File: src/rtl/ac97_pkg.sv
// rtl/ac97_pkg.sv - shared frame geometry and field positions for the AC97 serial-input receiver
package ac97_pkg;

  localparam int AC97_FRAME_BITS = 256;

  // Last bit position of each slot, counted from the sync rise
  localparam logic [7:0] TAG_END   = 8'd15;
  localparam logic [7:0] SLOT1_END = 8'd35;
  localparam logic [7:0] SLOT2_END = 8'd55;
  localparam logic [7:0] SLOT3_END = 8'd75;
  localparam logic [7:0] SLOT4_END = 8'd95;

  localparam int CODEC_READY_BIT = 15;
  localparam int ADDR_MSB        = 18;
  localparam int ADDR_LSB        = 12;
  localparam int REQ_MSB         = 11;
  localparam int REQ_LSB         = 2;

  // slot_valid holds tag bits 14..3, so slot n sits at index 12-n
  localparam int SV_SLOT1 = 11;
  localparam int SV_SLOT2 = 10;
  localparam int SV_SLOT3 = 9;
  localparam int SV_SLOT4 = 8;

  typedef enum logic {
    HUNT = 1'b0,
    RECV = 1'b1
  } align_state_e;

endpackage

File: src/rtl/ac97_frame_align.sv
// rtl/ac97_frame_align.sv - sync edge detect, HUNT/RECV alignment, bit counter and lock tracking
// Optional good_frame output exists only with AC97_SLOT_RX_STATS_EN.
module ac97_frame_align
  import ac97_pkg::*;
#(
  parameter int LOCK_FRAMES = 2
) (
  input  logic       ac97_bitclk,
  input  logic       reset_b,
  input  logic       sync_q,
  output logic [7:0] bit_pos,
  output logic       bit_en,
  output logic       locked,
  output logic       frame_error
`ifdef AC97_SLOT_RX_STATS_EN
  ,
  output logic       good_frame
`endif
);

  localparam logic [3:0] LOCK_MAX = 4'(LOCK_FRAMES);

  align_state_e state, state_nx;
  logic [7:0]   cnt, cnt_nx;
  logic [3:0]   lock_cnt, lock_nx;
  logic         sync_prev, locked_nx, error_nx, rise;

  assign rise = sync_q & ~sync_prev;

  always_ff @(posedge ac97_bitclk or negedge reset_b) begin
    if (!reset_b) begin
      state       <= HUNT;
      cnt         <= 8'd0;
      lock_cnt    <= 4'd0;
      sync_prev   <= 1'b0;
      locked      <= 1'b0;
      frame_error <= 1'b0;
    end else begin
      state       <= state_nx;
      cnt         <= cnt_nx;
      lock_cnt    <= lock_nx;
      sync_prev   <= sync_q;
      locked      <= locked_nx;
      frame_error <= error_nx;
    end
  end

  always_comb begin
    state_nx  = state;
    cnt_nx    = cnt;
    lock_nx   = lock_cnt;
    locked_nx = locked;
    error_nx  = 1'b0;
    bit_pos   = cnt;
    bit_en    = 1'b0;
    case (state)
      HUNT: begin
        if (rise) begin
          state_nx = RECV;
          cnt_nx   = 8'd1;
          lock_nx  = 4'd1;
          bit_pos  = 8'd0;
          bit_en   = 1'b1;
        end
      end
      RECV: begin
        bit_en = 1'b1;
        cnt_nx = cnt + 8'd1;
        if (rise) begin
          if (cnt == 8'd0) begin
            if (lock_cnt < LOCK_MAX) lock_nx = lock_cnt + 4'd1;
            if (lock_nx >= LOCK_MAX) locked_nx = 1'b1;
          end else begin
            // Early sync: this cycle becomes bit 0 of a fresh frame
            error_nx  = 1'b1;
            cnt_nx    = 8'd1;
            lock_nx   = 4'd1;
            locked_nx = 1'b0;
            bit_pos   = 8'd0;
          end
        end else if (cnt == 8'd0) begin
          error_nx  = 1'b1;
          locked_nx = 1'b0;
          lock_nx   = 4'd0;
          cnt_nx    = 8'd0;
          bit_en    = 1'b0;
          state_nx  = HUNT;
        end
      end
      default: state_nx = HUNT;
    endcase
  end

`ifdef AC97_SLOT_RX_STATS_EN
  assign good_frame = (state == RECV) && rise && (cnt == 8'd0);
`endif

endmodule

File: src/rtl/ac97_slot_rx.sv
// rtl/ac97_slot_rx.sv - AC97 sdata_in deserialiser: tag, status and PCM slot extraction
// AC97_SLOT_RX_STATS_EN adds frame_count and error_count outputs.
module ac97_slot_rx
  import ac97_pkg::*;
#(
  parameter int SAMPLE_WIDTH = 16,
  parameter int LOCK_FRAMES  = 2
) (
  input  logic                    ac97_bitclk,
  input  logic                    reset_b,
  input  logic                    ac97_sync,
  input  logic                    ac97_sdata_in,
  output logic                    locked,
  output logic                    codec_ready,
  output logic [11:0]             slot_valid,
  output logic                    status_valid,
  output logic [6:0]              status_addr,
  output logic [15:0]             status_data,
  output logic [9:0]              slot_req,
  output logic                    pcm_valid,
  output logic [SAMPLE_WIDTH-1:0] pcm_left,
  output logic [SAMPLE_WIDTH-1:0] pcm_right,
  output logic                    frame_error
`ifdef AC97_SLOT_RX_STATS_EN
  ,
  output logic [15:0]             frame_count,
  output logic [7:0]              error_count
`endif
);

  localparam int S1W = ADDR_MSB - REQ_LSB + 1;

  logic                    sync_q, sd_q, bit_en, status_ok, pcm_ok;
  logic [7:0]              bit_pos;
  logic [18:0]             shreg;
  logic [19:0]             word;
  logic [S1W-1:0]          slot1_q;
  logic [SAMPLE_WIDTH-1:0] slot3_q;
`ifdef AC97_SLOT_RX_STATS_EN
  logic                    good_frame;
`endif

  ac97_frame_align #(.LOCK_FRAMES(LOCK_FRAMES)) u_align (
    .ac97_bitclk (ac97_bitclk),
    .reset_b     (reset_b),
    .sync_q      (sync_q),
    .bit_pos     (bit_pos),
    .bit_en      (bit_en),
    .locked      (locked),
    .frame_error (frame_error)
`ifdef AC97_SLOT_RX_STATS_EN
    ,
    .good_frame  (good_frame)
`endif
  );

  // Current slot word including the bit arriving this cycle
  assign word      = {shreg, sd_q};
  assign status_ok = locked && codec_ready && slot_valid[SV_SLOT1] && slot_valid[SV_SLOT2];
  assign pcm_ok    = locked && codec_ready && (slot_valid[SV_SLOT3] || slot_valid[SV_SLOT4]);

  always_ff @(posedge ac97_bitclk or negedge reset_b) begin
    if (!reset_b) begin
      sync_q       <= 1'b0;
      sd_q         <= 1'b0;
      shreg        <= '0;
      slot1_q      <= '0;
      slot3_q      <= '0;
      codec_ready  <= 1'b0;
      slot_valid   <= '0;
      status_valid <= 1'b0;
      status_addr  <= '0;
      status_data  <= '0;
      slot_req     <= '0;
      pcm_valid    <= 1'b0;
      pcm_left     <= '0;
      pcm_right    <= '0;
    end else begin
      sync_q       <= ac97_sync;
      sd_q         <= ac97_sdata_in;
      shreg        <= word[18:0];
      status_valid <= 1'b0;
      pcm_valid    <= 1'b0;
      if (bit_en) begin
        case (bit_pos)
          TAG_END: begin
            codec_ready <= word[CODEC_READY_BIT];
            slot_valid  <= word[CODEC_READY_BIT-1:CODEC_READY_BIT-12];
          end
          SLOT1_END: slot1_q <= word[ADDR_MSB:REQ_LSB];
          SLOT2_END: begin
            if (status_ok) begin
              status_addr  <= slot1_q[ADDR_MSB-REQ_LSB:ADDR_LSB-REQ_LSB];
              slot_req     <= slot1_q[REQ_MSB-REQ_LSB:0];
              status_data  <= word[19:4];
              status_valid <= 1'b1;
            end
          end
          SLOT3_END: slot3_q <= word[19 -: SAMPLE_WIDTH];
          SLOT4_END: begin
            if (pcm_ok) begin
              if (slot_valid[SV_SLOT3]) pcm_left  <= slot3_q;
              if (slot_valid[SV_SLOT4]) pcm_right <= word[19 -: SAMPLE_WIDTH];
              pcm_valid <= 1'b1;
            end
          end
          default: ;
        endcase
      end
    end
  end

`ifdef AC97_SLOT_RX_STATS_EN
  always_ff @(posedge ac97_bitclk or negedge reset_b) begin
    if (!reset_b) begin
      frame_count <= 16'd0;
      error_count <= 8'd0;
    end else begin
      if (good_frame) frame_count <= frame_count + 16'd1;
      if (frame_error && (error_count != 8'hFF)) error_count <= error_count + 8'd1;
    end
  end
`endif

endmodule

File: config.mk
export PLATFORM = ihp-sg13g2
export DESIGN_NAME = ac97_slot_rx
export DESIGN_NICKNAME = d
export VERILOG_FILES = /design/src/rtl/ac97_pkg.sv /design/src/rtl/ac97_frame_align.sv /design/src/rtl/ac97_slot_rx.sv
export SDC_FILE = /design/constraint.sdc
export NUM_CORES = 1
export LEC_CHECK = 0
export BUFFER_PORTS_ARGS = -buffer_cell sg13g2_buf_2
export CORE_ASPECT_RATIO = 0.7
export CORE_UTILIZATION = 61
export CTS_BUF_LIST = sg13g2_buf_2 sg13g2_buf_4 sg13g2_buf_8
export DETAILED_ROUTE_END_ITERATION = 12
export PLACE_DENSITY = 0.91
export REMOVE_ABC_BUFFERS = 1
export SLEW_MARGIN = 20
export SYNTH_ARGS = -nofsm -noshare
export SYNTH_HDL_FRONTEND = slang
export SYNTH_SLANG_ARGS = --single-unit
File: constraint.sdc
create_clock -name ac97_bitclk -period 4.7 [get_ports ac97_bitclk]
set_clock_uncertainty 0.2 [all_clocks]
set_input_delay 0.47 -clock ac97_bitclk [delete_from_list [all_inputs] [get_ports ac97_bitclk]]
set_output_delay 0.47 -clock ac97_bitclk [all_outputs]
set_load 0.01 [all_outputs]
File: ihp-sg13g2_excerpts/config.mk
# From ihp-sg13g2/config.mk (excerpt)
# A value set with ?= is a default, which the design's own settings replace.
export DONT_USE_CELLS += \
sg13g2_lgcp_1 \
sg13g2_sighold \
sg13g2_slgcp_1 \
sg13g2_dfrbp_2
export CORE_MARGIN ?= 17.5
export PLACE_DENSITY ?= 0.65
export MIN_ROUTING_LAYER    ?= Metal2
export MAX_ROUTING_LAYER    ?= Metal5
File: ihp-sg13g2_excerpts/tech.lef
# From ihp-sg13g2/lef/sg13g2_tech.lef (excerpt)
LAYER Metal1
  TYPE ROUTING ;
  DIRECTION HORIZONTAL ;
  PITCH 0.42 ;
  WIDTH 0.16 ;
END Metal1
LAYER Metal2
  TYPE ROUTING ;
  DIRECTION VERTICAL ;
  PITCH 0.48 ;
  WIDTH 0.20 ;
END Metal2
LAYER Metal3
  TYPE ROUTING ;
  DIRECTION HORIZONTAL ;
  PITCH 0.42 ;
  WIDTH 0.20 ;
END Metal3
LAYER Metal4
  TYPE ROUTING ;
  DIRECTION VERTICAL ;
  PITCH 0.48 ;
  WIDTH 0.20 ;
END Metal4
LAYER Metal5
  TYPE ROUTING ;
  DIRECTION HORIZONTAL ;
  PITCH 0.42 ;
  WIDTH 0.20 ;
END Metal5
# From ihp-sg13g2/lef/sg13g2_stdcell.lef (excerpt)
SITE CoreSite
  CLASS CORE ;
  SIZE 0.48 BY 3.78 ;
END CoreSite
File: ihp-sg13g2_excerpts/setRC.tcl
# From ihp-sg13g2/setRC.tcl (excerpt)
# kohm/um and pF/um, for estimates until the routed wires are extracted.
set_layer_rc -layer Metal2 -resistance 2.53519E-03 -capacitance 1.69121E-04
set_layer_rc -layer Metal3 -resistance 1.54329E-03 -capacitance 1.82832E-04
set_layer_rc -layer Metal4 -resistance 6.31424E-04 -capacitance 1.66454E-04
set_layer_rc -layer Metal5 -resistance 6.84051E-04 -capacitance 8.57431E-05
set_wire_rc -signal -resistance 2.07259E-03 -capacitance 1.73072E-04
set_wire_rc -clock -resistance 2.48603E-03 -capacitance 1.44812E-04
File: ihp-sg13g2_excerpts/cells.lib
/* Excerpt of the cell library that the flow read, with its values unchanged. It holds, for a
   selection of cell families, the type with the most instances after synthesis of run 1. Some cells
   of the worst setup path after layout of run 1 are included. Some of that path's arcs have their
   delay table, in full. Where several tables fit an arc's edges, the slowest sets its delay; tables
   that set no delay on this path are left out. Other cells, attributes and tables are omitted. */
/* ihp-sg13g2/lib/sg13g2_stdcell_typ_1p20V_25C.lib */
library (sg13g2_stdcell_typ_1p20V_25C) {
  delay_model : table_lookup;
  capacitive_load_unit (1,pf);
  leakage_power_unit : "1pW";
  time_unit : "1ns";
  voltage_unit : "1V";
  input_threshold_pct_fall : 50;
  input_threshold_pct_rise : 50;
  nom_temperature : 25;
  nom_voltage : 1.2;
  output_threshold_pct_fall : 50;
  output_threshold_pct_rise : 50;
  slew_lower_threshold_pct_fall : 20;
  slew_lower_threshold_pct_rise : 20;
  slew_upper_threshold_pct_fall : 80;
  slew_upper_threshold_pct_rise : 80;
  operating_conditions (sg13g2_stdcell_typ_1p20V_25C) {
    process : 1;
    temperature : 25;
    voltage : 1.2;
  }
  lu_table_template (TIMING_DELAY_7x7ds1) {
    variable_1 : input_net_transition;
    variable_2 : total_output_net_capacitance;
  }
  cell (sg13g2_dfrbpq_1) {
    area : 48.9888;
    cell_leakage_power : 510.516;
    pin (Q) {
      direction : "output";
      function : "IQ";
      max_capacitance : 0.3;
    }
    pin (CLK) {
      direction : "input";
      capacitance : 0.00276968;
    }
    pin (D) {
      direction : "input";
      capacitance : 0.00141962;
    }
    pin (RESET_B) {
      direction : "input";
      capacitance : 0.00508666;
    }
    ff (IQ,IQN) {
      clear : "RESET_B'";
      clocked_on : "CLK";
      next_state : "D";
    }
  }
  cell (sg13g2_mux2_1) {
    area : 18.144;
    cell_leakage_power : 246.339;
    pin (X) {
      direction : "output";
      function : "(!S*A0)+(S*A1)";
      max_capacitance : 0.3;
      timing () {
        related_pin : "S";
        timing_sense : negative_unate;
        timing_type : combinational;
        when : "(A0 * !A1)";
        cell_rise (TIMING_DELAY_7x7ds1) {
          index_1 ("0.0186, 0.0966, 0.174, 0.3294, 0.6408, 1.263, 2.5074");
          index_2 ("0.001, 0.0234, 0.039, 0.0648, 0.108, 0.18, 0.3");
          values ( \
            "0.115562, 0.184804, 0.228487, 0.300162, 0.420002, 0.619189, 0.950864", \
            "0.148863, 0.218209, 0.261906, 0.333675, 0.453421, 0.652689, 0.984593", \
            "0.169573, 0.238893, 0.282511, 0.354227, 0.473924, 0.673092, 1.00505", \
            "0.198968, 0.268352, 0.312032, 0.383808, 0.503451, 0.702602, 1.03451", \
            "0.239616, 0.309238, 0.352924, 0.424786, 0.544443, 0.743686, 1.07545", \
            "0.291374, 0.361519, 0.405289, 0.477068, 0.596893, 0.796155, 1.12786", \
            "0.354329, 0.426147, 0.46997, 0.541779, 0.661602, 0.861093, 1.19323" \
          );
        }
      }
    }
    pin (A0) {
      direction : "input";
      capacitance : 0.00278055;
    }
    pin (A1) {
      direction : "input";
      capacitance : 0.00288461;
    }
    pin (S) {
      direction : "input";
      capacitance : 0.00505031;
    }
  }
  cell (sg13g2_nand3_1) {
    area : 9.072;
    pin (Y) {
      direction : "output";
      function : "!(A*B*C)";
      max_capacitance : 0.3;
      timing () {
        related_pin : "C";
        timing_sense : negative_unate;
        timing_type : combinational;
        cell_fall (TIMING_DELAY_7x7ds1) {
          index_1 ("0.0186, 0.0966, 0.174, 0.3294, 0.6408, 1.263, 2.5074");
          index_2 ("0.001, 0.0234, 0.039, 0.0648, 0.108, 0.18, 0.3");
          values ( \
            "0.0571511, 0.192513, 0.285443, 0.439264, 0.696317, 1.12471, 1.839", \
            "0.0828929, 0.223763, 0.317191, 0.471129, 0.728545, 1.15743, 1.87152", \
            "0.099889, 0.250183, 0.344842, 0.499122, 0.756678, 1.18554, 1.8998", \
            "0.123249, 0.295429, 0.395541, 0.55316, 0.811579, 1.24064, 1.95658", \
            "0.153729, 0.37037, 0.482429, 0.65214, 0.919915, 1.35218, 2.06685", \
            "0.191117, 0.4857, 0.621321, 0.817591, 1.11162, 1.56554, 2.29138", \
            "0.248953, 0.650458, 0.832689, 1.07665, 1.42319, 1.93123, 2.70611" \
          );
        }
      }
    }
    pin (A) {
      direction : "input";
      capacitance : 0.00287977;
    }
    pin (B) {
      direction : "input";
      capacitance : 0.00300949;
    }
    pin (C) {
      direction : "input";
      capacitance : 0.00297917;
    }
  }
  cell (sg13g2_nor2_1) {
    area : 7.2576;
    cell_leakage_power : 82.9235;
    pin (Y) {
      direction : "output";
      function : "!(A+B)";
      max_capacitance : 0.3;
    }
    pin (A) {
      direction : "input";
      capacitance : 0.00304068;
    }
    pin (B) {
      direction : "input";
      capacitance : 0.00291906;
    }
  }
}
# Cells and area after synthesis of run 1, for the excerpt's cell types
[synth_cell_usage] cell="dfrbpq_1" n=150 area_um2=7348.3
[synth_cell_usage] cell="mux2_1" n=104 area_um2=1887.0
[synth_cell_usage] cell="nor2_1" n=9 area_um2=65.3
[synth_cell_usage] cell="nand3_1" n=5 area_um2=45.4
[synth_cell_usage] cell="types not in the excerpt (24)" n=81 area_um2=947.1
[synth_cell_usage] cell="all cells" n=349 area_um2=10293.1

# Slew, load and delay along the final worst setup path of run 1
# Loads are pin plus wire capacitance. Wire resistance can move a delay away from a plain table lookup.
[layout_path_start] kind="register to register" launch_clock_arrival_ns=0.3004
[layout_arcs] cell="dfrbpq_1" arc="CLK to Q" edge_in_out="rise to rise" input_wire_delay_ns=0.0000 input_slew_ns=0.0252 fanout=8 load_pF=0.0360 arc_delay_ns=0.2594 t_out_ns=0.5598
[layout_arcs] cell="nand3_1" arc="C to Y" edge_in_out="rise to fall" input_wire_delay_ns=0.0004 input_slew_ns=0.1511 fanout=3 load_pF=0.0193 arc_delay_ns=0.2154 t_out_ns=0.7756
[layout_arcs] cell="nor4_2" arc="C to Y" edge_in_out="fall to rise" input_wire_delay_ns=0.0002 input_slew_ns=0.1837 fanout=4 load_pF=0.0169 arc_delay_ns=0.2323 t_out_ns=1.0081
[layout_arcs] cell="nand4_1" arc="C to Y" edge_in_out="rise to fall" input_wire_delay_ns=0.0002 input_slew_ns=0.2057 fanout=6 load_pF=0.0456 arc_delay_ns=0.4984 t_out_ns=1.5067
[layout_arcs] cell="buf_1" arc="A to X" edge_in_out="fall to fall" input_wire_delay_ns=0.0006 input_slew_ns=0.5157 fanout=6 load_pF=0.0361 arc_delay_ns=0.2483 t_out_ns=1.7556
[layout_arcs] cell="buf_1" arc="A to X" edge_in_out="fall to fall" input_wire_delay_ns=0.0004 input_slew_ns=0.1212 fanout=6 load_pF=0.0440 arc_delay_ns=0.1944 t_out_ns=1.9503
[layout_arcs] cell="mux2_1" arc="S to X" edge_in_out="fall to rise" input_wire_delay_ns=0.0010 input_slew_ns=0.1412 fanout=1 load_pF=0.0058 arc_delay_ns=0.1756 t_out_ns=2.1269
[layout_capture] arrival_time_ns=2.1269 required_time_ns=4.6797 path_slack_ns=2.5528

==> impl_metrics.py, run 1 <==
metrics = {
    "cells_and_area": {
        "nets": 515,
        "drive_gt1_share_pct": 27.9,
        "num_antenna_cells": 0,
        "area_growth_pct": 20.8,
    },
    "worst_setup_path": {
        "rr_worst_depth": 6,
        "crit_type": "register to register",
        "required_ps": 4680,
        "cp-start-kind": "register",
        "cp_max_fo": 8,
        "reg2reg_slack_ps": 2550,
        "cp-startpoint": "u_align.state",
        "crit_arrival_ps": 2130,
        "cp_slowest_cell": "nand4_1",
        "crit_cells": 6,
        "critPathBufInv": 2,
        "crit_chain": "nand3_1 -> nor4_2 -> nand4_1 -> buf_1 -> buf_1 -> mux2_1",
        "cp-end-kind": "register",
        "endpoint": "pcm_left[7]",
        "slowest_delay_ps": 500,
        "cp_top_family": "simple AND/OR/NAND/NOR gates",
        "crit_top_cell": "buf_1",
        "r2r_start": "u_align.state",
        "r2r_end": "pcm_left[7]",
    },
    "drt": {
        "drt-vias-per-instance": 6.39,
        "drc_errors": 0,
        "wire_per_inst_um": 32.2,
        "drtAntennaViolNets": 0,
        "vias": 3315,
        "first_pass_iters": 4,
        "wl_um": 16700,
        "first_iter_violations": 278,
    },
    "timing": {
        "fmax_mhz": 466,
        "setup_tns_ps": 0,
        "fin_crit_sh_pct": 45.7,
        "drv_fanout": 1,
        "rsz0062_at_grt": "false",
        "hold_viol": 0,
        "finalCriticalPeriod_ps": 2150,
        "drv_slew": 0,
        "setup_viol_count_final": 0,
        "relSlewSlack_pct": 79.4,
        "hold_ws_ps": 7.31,
        "tightest_slew_ps": 516,
    },
    "min_path": {
        "min-delay-start": "shreg[1]",
        "hp-class": "register to register",
    },
    "logic_synthesis": {
        "synth_cell_types": 28,
        "syn_area_per_cell_um2": 29.5,
        "syn_inst": 349,
        "synth-seq-area-share_pct": 71.4,
        "synth.ff_latch_count": 150,
        "yosysMostFrequentCell": "dfrbpq_1",
        "synth_area_leaders": "dfrbpq_1 (71%), mux2_1 (18%), mux2_2 (1.4%)",
        "synth_commonest_cells": "dfrbpq_1 (150), mux2_1 (104), nor2_1 (9), buf_2 (8), mux2_2 (7)",
        "synth_top_area_share_pct": 71.4,
        "synth_ff_type": "dfrbpq_1",
        "yosys.area.top_type": "dfrbpq_1",
        "netlist_area_um2": 10300,
        "ys_warn_count": 1,
    },
    "power": {
        "total_leakage_power_uw": 0.354,
        "ir_worst_vdd_uv": 2020,
        "power.internal_uw": 2670,
        "clockPowerShare_pct": 36.3,
        "power.density_nw_per_um2": 256,
        "p_sw_uw": 516,
        "comb_power_share_pct": 4.8,
        "swShare_pct": 16.2,
        "seqPwrFrac_pct": 58.9,
    },
    "clock_network": {
        "worstSkewPairLatency_ps": 300,
        "cts-resized-gates": 0,
        "path_clk_slew_ps": 30,
        "clock-sinks": 150,
        "clk_path_buf_depth": 3,
        "htree_levels": 5,
        "tritoncts": "built",
        "cts_made_buffers": 49,
        "post_cts.repair.setup_buffers": 0,
        "root_buffer": "buf_8",
    },
    "grt": {
        "antenna_found_initial": 0,
        "busiest_layer": "Metal2",
        "grt_max_degree": 17,
        "grt_pass1_wl_um": 26200,
        "grt_usage_pct": 8.58,
        "grt-ovfl-total": 0,
        "grt_pass1_vias": 3646,
        "grtUsagemetal4_pct": 0,
        "metal2_usage_pct": 21.2,
        "metal3_usage_pct": 14.0,
    },
    "placed_design": {
        "place_hpwl_um": 12000,
        "place_congestion": 0.522,
        "io_buffers": 85,
    },
    "outcome": {
        "violations": "fanout limit",
        "status": "complete, but fails checks",
    },
    "floorplan": {
        "dieArea_um2": 27300,
        "tap_cells": 0,
        "num_io_pins": 86,
        "initial_utilization_pct": 62.9,
        "die_y_um": 144,
        "num_rows": 28,
        "die_x_um": 190,
        "coreArea_um2": 16400,
    },
    "flow_run": {
        "max-cap-violations": 0,
    },
}
cell families (layout without fill, tap and decap cells):
family,after synthesis,count (layout),share of synthesized area (%)
buffers and inverters,19,189,1.76
AOI/OAI and AO/OA,10,10,0.987
and+or+nand+nor,49,49,4.76
muxes,111,111,19.7
xor gates and xnor gates,10,10,1.41
DFF,150,150,71.4
flip-flops by register name (all words and copies together) (netlist names), 4 cells and up:
name,count
shreg,19
slot_valid,12
pcm_left,16
status_addr,7
status_data,16
u_align.lock_cnt,4
u_align.cnt,8
slot_req,10
slot3_q,16
slot1_q,17
pcm_right,16
power by group through the flow:
stage                     Combinational (uW)  Clock [uW]  Sequential [uW]
after floorplan                         77.0           0             1880
after global placement                   146           0             1880
after detailed placement                 152           0             1890
after CTS                                154        1160             1870
after global routing                     169        1220             1880
final                                    154        1150             1870
cell usage in the layout (no fill, tap or decap):
cell and n:
nor2b_1 2, nor3_1 6, o21ai_1 5, nand4_1 6, inv_2 1, or2_1 2, a21oi_1 2, mux2_2 7
and3_1 2, buf_2 85, nor4_2 2, xnor2_1 6, and4_1 2, nor4_1 1, inv_1 12, or4_1 1
nand3_1 5, dfrbpq_1 150, mux2_1 104, nand2_1 5, nand2b_2 1, nor2_1 9, buf_8 49, and2_1 4
buf_1 40, a21o_1 3, nand3b_1 1, xor2_1 4, dlygate4sd3_1 2
timing repair:
| action | 4_1_cts | 5_1_grt |
|---|---|---|
| endpoints found under the setup margin | 0 | 0 |
| hold buffers | 2 | 0 |
| hold endpoints to repair | 2 | 0 |
worst min path at each step:
stage,end,slack [ps],cells after the start
final,shreg[2],7,0
after global routing,shreg[2],10,0
after CTS,shreg[2],7,0
after detailed placement,shreg[0],-20,0
after global placement,shreg[0],-20,0
after floorplan,shreg[0],-20,0
metrics by stage:
step / power, uW / setup WS (ps) / instance area, um2 / cells / utilization [%]
after global routing: 3270 / 2450 / 12400 / 519 / 76.0
after detailed placement: 2040 / 2530 / 11200 / 458 / 68.4
after global placement: 2030 / 2630 / 11200 / 458 / 68.4
final: 3180 / 2550 / 12400 / 519 / 76.0
after floorplan: 1960 / 2470 / 10100 / 333 / -
after CTS: 3190 / 2590 / 12400 / 519 / 76.0
area by class of cell:
class	count	area, um2
Multi-Input combinational cell	180	2760
Fill cell	594	3920
Clock buffer	49	1160
Clock inverter	10	54.4
Sequential cell	150	7350
Inverter	3	18.1
Timing Repair Buffer	127	1090
worst reg2reg max path, delay by kind of cell (launching register included):
kind / cells / stage delay [ps]
flip-flops: 1 / 260
AND/OR/NAND/NOR: 3 / 950
multiplexers: 1 / 180
buffers and inverters: 2 / 440
layer usage:
| metal | part of all wire [%] | wire length [um] |
|---|---|---|
| Metal5 | 0.054 | 9 |
| Metal4 | 1.2 | 206 |
| Metal3 | 47 | 7880 |
| Metal2 | 52 | 8620 |
Power figures use the tool's default switching activity.
==> inputs of run 2 (changes only) <==
Settings changed: ABC_AREA set to 1, CORE_UTILIZATION 61 to 58, PLACE_DENSITY 0.91 to 0.86.
Clock period 4.7 ns to 2.05 ns, I/O delays scaled along.
==> run 2 against run 1 <==
Against the previous run:
- the run still ends with fanout limit unresolved
- combinational power rose to 3.1 times the previous value
- core utilization down 5.7 points
- non-clock buffer count up 30
- global-route usage up 0.87 points
- sequential power up 130%
- synthesized area up 9.1%
- clock power up 130%
==> impl_metrics.py, run 2 <==
metrics = {
    "timing": {
        "tightest_slew_ps": 444,
        "hold_viol": 0,
        "relSlewSlack_pct": 82.3,
        "drv_slew": 0,
        "fin_crit_sh_pct": 83.2,
        "rsz0062_at_grt": "false",
        "finalCriticalPeriod_ps": 1710,
        "setup_ws_ps": 345,
        "setup_tns_ps": 0,
        "setup_viol_count_final": 0,
        "drv_fanout": 1,
        "fmax_mhz": 586,
    },
    "clock_network": {
        "worstSkewPairLatency_ps": 300,
        "htree_levels": 5,
        "clk_path_buf_depth": 3,
        "clock-sinks": 150,
        "tritoncts": "built",
        "cts_made_buffers": 49,
        "cts-resized-gates": 0,
        "path_clk_slew_ps": 30,
        "root_buffer": "buf_8",
    },
    "logic_synthesis": {
        "synth.ff_latch_count": 150,
        "syn_area_per_cell_um2": 19.6,
        "syn_inst": 572,
        "ys_warn_count": 1,
        "yosysMostFrequentCell": "dfrbpq_1",
        "yosys.area.top_type": "dfrbpq_1",
        "synth_ff_type": "dfrbpq_1",
        "synth-seq-area-share_pct": 65.4,
        "synth_commonest_cells": "dfrbpq_1 (150), nand2_1 (119), o21ai_1 (82), inv_1 (52), nand2_2 (48)",
        "synth_cell_types": 23,
        "netlist_area_um2": 11200,
        "synth_top_area_share_pct": 65.4,
        "synth_area_leaders": "dfrbpq_1 (65%), nand2_1 (7.7%), o21ai_1 (6.6%)",
    },
    "power": {
        "fin_total_pwr_uw": 7350,
        "clockPowerShare_pct": 36.3,
        "power.internal_uw": 6040,
        "ir_worst_vdd_uv": 5030,
        "swShare_pct": 17.8,
        "seqPwrFrac_pct": 57.3,
        "power.density_nw_per_um2": 556,
        "total_leakage_power_uw": 0.448,
        "p_sw_uw": 1310,
        "comb_power_share_pct": 6.4,
    },
    "placed_design": {
        "place_hpwl_um": 15300,
        "place_congestion": 0.533,
        "dpl.cell_count": 693,
        "place_ws_ps": 419,
        "io_buffers": 85,
    },
    "grt": {
        "grt_usage_pct": 9.46,
        "antenna_found_initial": 0,
        "grt-ovfl-total": 0,
        "grt_pass1_wl_um": 33700,
        "grt_pass1_vias": 4758,
        "grt_max_degree": 17,
    },
    "worst_setup_path": {
        "crit_type": "register to register",
        "crit_arrival_ps": 1680,
        "required_ps": 2020,
        "cp-start-kind": "register",
        "slowest_delay_ps": 200,
        "cp_max_fo": 8,
        "crit_chain": "nand2_1 -> nor3_1 -> nand2b_1 -> nor3_1 -> nand2_2 -> buf_1 -> buf_1 -> nand2_1 -> o21ai_1",
        "cp-end-kind": "register",
        "cp_slowest_cell": "dfrbpq_1",
    },
    "drt": {
        "vias": 4674,
        "first_iter_violations": 398,
        "wl_metal3_um": 9400,
        "wl_um": 21200,
        "drtAntennaViolNets": 0,
        "drt-vias-per-instance": 6.18,
        "first_pass_iters": 5,
        "route.metal4.wl_um": 644,
        "drc_errors": 0,
        "wire_per_inst_um": 28.1,
        "wl_metal2_um": 11200,
    },
    "cells_and_area": {
        "largest_register": "shreg",
        "largest_register_ffs": 19,
        "nFillCells": 813,
        "reg_top3": "shreg x19, slot1_q x17",
        "drive_gt1_share_pct": 26.6,
        "layout_common_cells": "dfrbpq_1 (150), nand2_1 (119), buf_2 (91)",
        "nets": 752,
        "layout.cells.non_filler": 756,
        "layout_commonest_cell": "dfrbpq_1",
        "fin_util_pct": 70.3,
        "area_growth_pct": 17.6,
        "num_antenna_cells": 0,
    },
    "floorplan": {
        "die_x_um": 201,
        "num_io_pins": 86,
        "die_y_um": 151,
        "initial_utilization_pct": 59.8,
        "dieArea_um2": 30500,
        "coreArea_um2": 18800,
        "tap_cells": 0,
        "num_rows": 30,
    },
    "outcome": {
        "violations": "fanout limit",
        "status": "complete, but fails checks",
    },
    "min_path": {
        "hp-class": "register to register",
    },
    "flow_run": {
        "max-cap-violations": 0,
    },
}
-- run 2: changes by cell type after synthesis, moves of 6 or more --
cell / before / now
mux2_1: 104 / 0
nand4_1: 6 / 35
nor2_2: 0 / 6
buf_4: 0 / 9
a21oi_1: 2 / 8
o21ai_1: 5 / 82
buf_8: 2 / 10
inv_1: 2 / 52
mux2_2: 7 / 0
nand2_1: 5 / 119
nand2_2: 0 / 48
-- run 2: timing repair --
| item | 4_1_cts | 5_1_grt |
|---|---|---|
| endpoints found under the hold margin | 3 | 1 |
| setup buffers | 0 | 0 |
| hold buffers | 3 | 1 |
-- run 2: area by class of cell --
cell class | instances | area (um2) | share of cell area, %
Clock buffer | 49 | 1160 | 8.75
Clock inverter | 10 | 54.4 | 0.412
Inverter | 56 | 312 | 2.36
Multi-Input combinational cell | 334 | 2980 | 22.6
Sequential cell | 150 | 7350 | 55.7
Timing Repair Buffer | 157 | 1350 | 10.2
-- run 2: metrics by stage --
stage               instance area, um2  hold WS (ps)
floorplan                        10600         -16.4
global placement                 11900         -13.2
detailed placement               11900         -9.19
CTS                              13200          1.20
global route                     13200          13.0
finish                           13200          1.64
-- run 2: worst paths after layout --
kind | slack (ps) | start | endpoint | depth (start not counted)
worst max-delay path | 340 | u_align.locked | slot_req[5] | 9
worst min-delay path | 2 | shreg[2] | shreg[3] | 0
worst max register to register | 340 | u_align.locked | slot_req[5] | 9
worst min register to register | 2 | shreg[2] | shreg[3] | 0
max in group asynchronous | 1040 | reset_b | status_data[11] | 4
min in group asynchronous | 120 | reset_b | codec_ready | 2
-- run 2: worst max-delay path, delay by kind of cell, from the launching register on --
family,cells,cell delay [ps]
DFF,1,200
and+or+nand+nor,6,780
AOI/OAI and AO/OA,1,60
buffers and inverters,2,350
-- run 2: cells by family after synthesis --
kind of cell           Yosys count  share of synthesized area (%)
XOR/XNOR                         2                          0.259
AND/OR/NAND/NOR                242                           19.0
flip-flops                     150                           65.4
buffers and inverters           88                           8.00
AO/OA/AOI/OAI                   90                           7.27
-- run 2: power groups by stage --
stage	clock network, uW	logic [uW]	registers, uW
2_1_floorplan	0	232	4240
3_3_place_gp	0	433	4230
3_5_place_dp	0	456	4240
4_1_cts	2670	465	4210
5_1_grt	2830	525	4220
6_report	2660	471	4210
-- run 2: layer usage --
layer,part of all wire [%],GRT usage (%)
Metal4,3.0,0.142
Metal2,53,23.0
Metal5,0.061,0
Metal3,44,15.3
==> inputs of run 3 (changes only) <==
Clock period 2.05 ns to 1.7 ns, I/O delays scaled along.
==> run 3 against run 2 <==
Against the previous run:
- wire length shrank 0.45%
- register-to-register slack lost 230 ps
- sequential power grew 21%
- via count grew 1.4%
- largest cell class unchanged
- maximum frequency grew 7.7%
- the run still ends with fanout limit unresolved
- clock power grew 21%
- critical endpoint is now status_data[12]
- sequential cell count is the same
- setup slack lost 230 ps
==> impl_metrics.py, run 3 (synthesis results as in run 2) <==
metrics = {
    "outcome": {
        "status": "complete, but fails checks",
        "violations": "fanout limit",
    },
    "worst_setup_path": {
        "crit_top_cell": "nand2_2",
        "crit_type": "register to register",
        "crit_arrival_ps": 1540,
        "cp_max_fo": 8,
        "cp-start-kind": "register",
        "reg2reg_slack_ps": 120,
        "cp_slowest_cell": "dfrbpq_1",
        "cp-end-kind": "register",
        "slowest_delay_ps": 240,
        "cp_top_family": "simple AND/OR/NAND/NOR gates",
        "critPathBufInv": 3,
        "required_ps": 1660,
        "crit_chain": "nand2_2 -> inv_1 -> nand2b_1 -> nor3_2 -> nand2_2 -> buf_4 -> buf_1 -> o21ai_1",
    },
    "grt": {
        "grt_pass1_vias": 4879,
        "grt_usage_pct": 9.35,
        "metal3_usage_pct": 14.7,
        "busiest_layer": "Metal2",
        "grt_max_degree": 17,
        "grtUsagemetal4_pct": 0.270,
        "grt-ovfl-total": 0,
        "antenna_found_initial": 0,
        "metal2_usage_pct": 23.2,
        "grt_pass1_wl_um": 33400,
    },
    "min_path": {
        "hp-class": "register to register",
    },
    "floorplan": {
        "initial_utilization_pct": 59.8,
        "tap_cells": 0,
        "num_io_pins": 86,
        "die_x_um": 201,
        "dieArea_um2": 30500,
        "die_y_um": 151,
        "num_rows": 30,
        "coreArea_um2": 18800,
    },
    "placed_design": {
        "dpl_cell_area_um2": 12000,
        "place_hpwl_um": 15300,
        "place_ws_ps": 188,
        "place_congestion": 0.528,
        "io_buffers": 85,
    },
    "cells_and_area": {
        "nets": 764,
        "layout_commonest_cell": "dfrbpq_1",
        "largest_register": "shreg",
        "reg_top3": "shreg x19, slot1_q x17",
        "drive_gt1_share_pct": 27.1,
        "fin_area_um2": 13300,
        "layout_common_cells": "dfrbpq_1 (150), nand2_1 (119), buf_2 (93)",
        "regArea_um2": 7350,
        "multi_input_area_um2": 3000,
        "area_growth_pct": 18.9,
        "num_antenna_cells": 0,
        "largest_register_ffs": 19,
        "nFillCells": 793,
    },
    "timing": {
        "setup_ws_ps": 117,
        "hold_ws_ps": 6.60,
        "hold_viol": 0,
        "drv_fanout": 1,
        "rsz0062_at_grt": "false",
        "relSlewSlack_pct": 88.9,
        "drv_slew": 0,
        "fmax_mhz": 632,
        "tightest_slew_ps": 279,
        "fin_crit_sh_pct": 93.1,
        "finalCriticalPeriod_ps": 1580,
        "setup_viol_count_final": 0,
    },
    "power": {
        "swShare_pct": 18.0,
        "fin_total_pwr_uw": 8890,
        "power.density_nw_per_um2": 666,
        "clockPowerShare_pct": 36.2,
        "ir_worst_vdd_uv": 8940,
        "power.internal_uw": 7290,
        "comb_power_share_pct": 6.6,
        "seqPwrFrac_pct": 57.2,
        "total_leakage_power_uw": 0.444,
        "p_sw_uw": 1600,
    },
    "clock_network": {
        "cts_made_buffers": 49,
        "worstSkewPairLatency_ps": 300,
        "clock-sinks": 150,
        "clk_path_buf_depth": 3,
        "root_buffer": "buf_8",
        "tritoncts": "built",
        "htree_levels": 5,
        "path_clk_slew_ps": 20,
    },
    "drt": {
        "first_iter_violations": 325,
        "first_pass_iters": 5,
        "drt-vias-per-instance": 6.17,
        "wire_per_inst_um": 27.5,
        "drc_errors": 0,
        "wl_um": 21100,
        "vias": 4739,
        "drtAntennaViolNets": 0,
    },
    "flow_run": {
        "max-cap-violations": 0,
    },
}
run 3: changes by cell type in the layout (fill, tap and decap cells not counted), sizes merged:
cell / change
buf: +11
dlygate4sd3: +1
run 3: worst paths after layout:
check / start / end / cells past startpoint
worst max-delay path: u_align.cnt[0] / status_data[12] / 8
worst min-delay path: shreg[2] / shreg[3] / 0
worst max register to register: u_align.cnt[0] / status_data[12] / 8
worst min register to register: shreg[2] / shreg[3] / 0
max in group asynchronous: reset_b / u_align.cnt[1] / 4
min in group asynchronous: reset_b / slot_valid[2] / 2
run 3: worst register-to-register path, stage delays in order (launching register included):
cell	delay, ps
dfrbpq_1	240
nand2_2	120
inv_1	70
nand2b_1	140
nor3_2	140
nand2_2	110
buf_4	140
buf_1	140
o21ai_1	130
run 3: final cells by class:
class	instances	area share (%)
sequential	150	55.1
multi-input combinational	334	22.5
timing repair buffer	169	11.1
clock buffer	49	8.66
inverter	56	2.34
clock inverter	10	0.408
run 3: metrics by stage:
| step | std cells | setup TNS [ps] | util (%) |
|---|---|---|---|
| finish | 768 | 0 | 71.1 |
| global route | 768 | 0 | 71.1 |
| CTS | 768 | 0 | 71.0 |
| detailed placement | 704 | 0 | 64.1 |
| global placement | 704 | 0 | 64.1 |
| floorplan | 540 | -10470 | - |
run 3: power groups by stage:
stage	logic [uW]	clock network (uW)	registers [uW]
floorplan	280	0	5110
global placement	525	0	5110
detailed placement	554	0	5110
CTS	576	3230	5080
global route	652	3410	5090
finish	590	3220	5090
run 3: repair_timing:
| action | CTS | global route |
|---|---|---|
| hold endpoints to repair | 5 | 0 |
| setup buffers | 0 | 0 |
| gates resized for setup | 0 | 4 |
| endpoints found under the setup margin | 0 | 24 |
| hold buffers | 5 | 0 |
run 3: per-layer routing:
metal | wire length [um] | up-vias
Metal1 | - | 2374
Metal2 | 10800 | 2219
Metal3 | 9460 | 146
Metal4 | 863 | 0
Metal5 | 0 | -
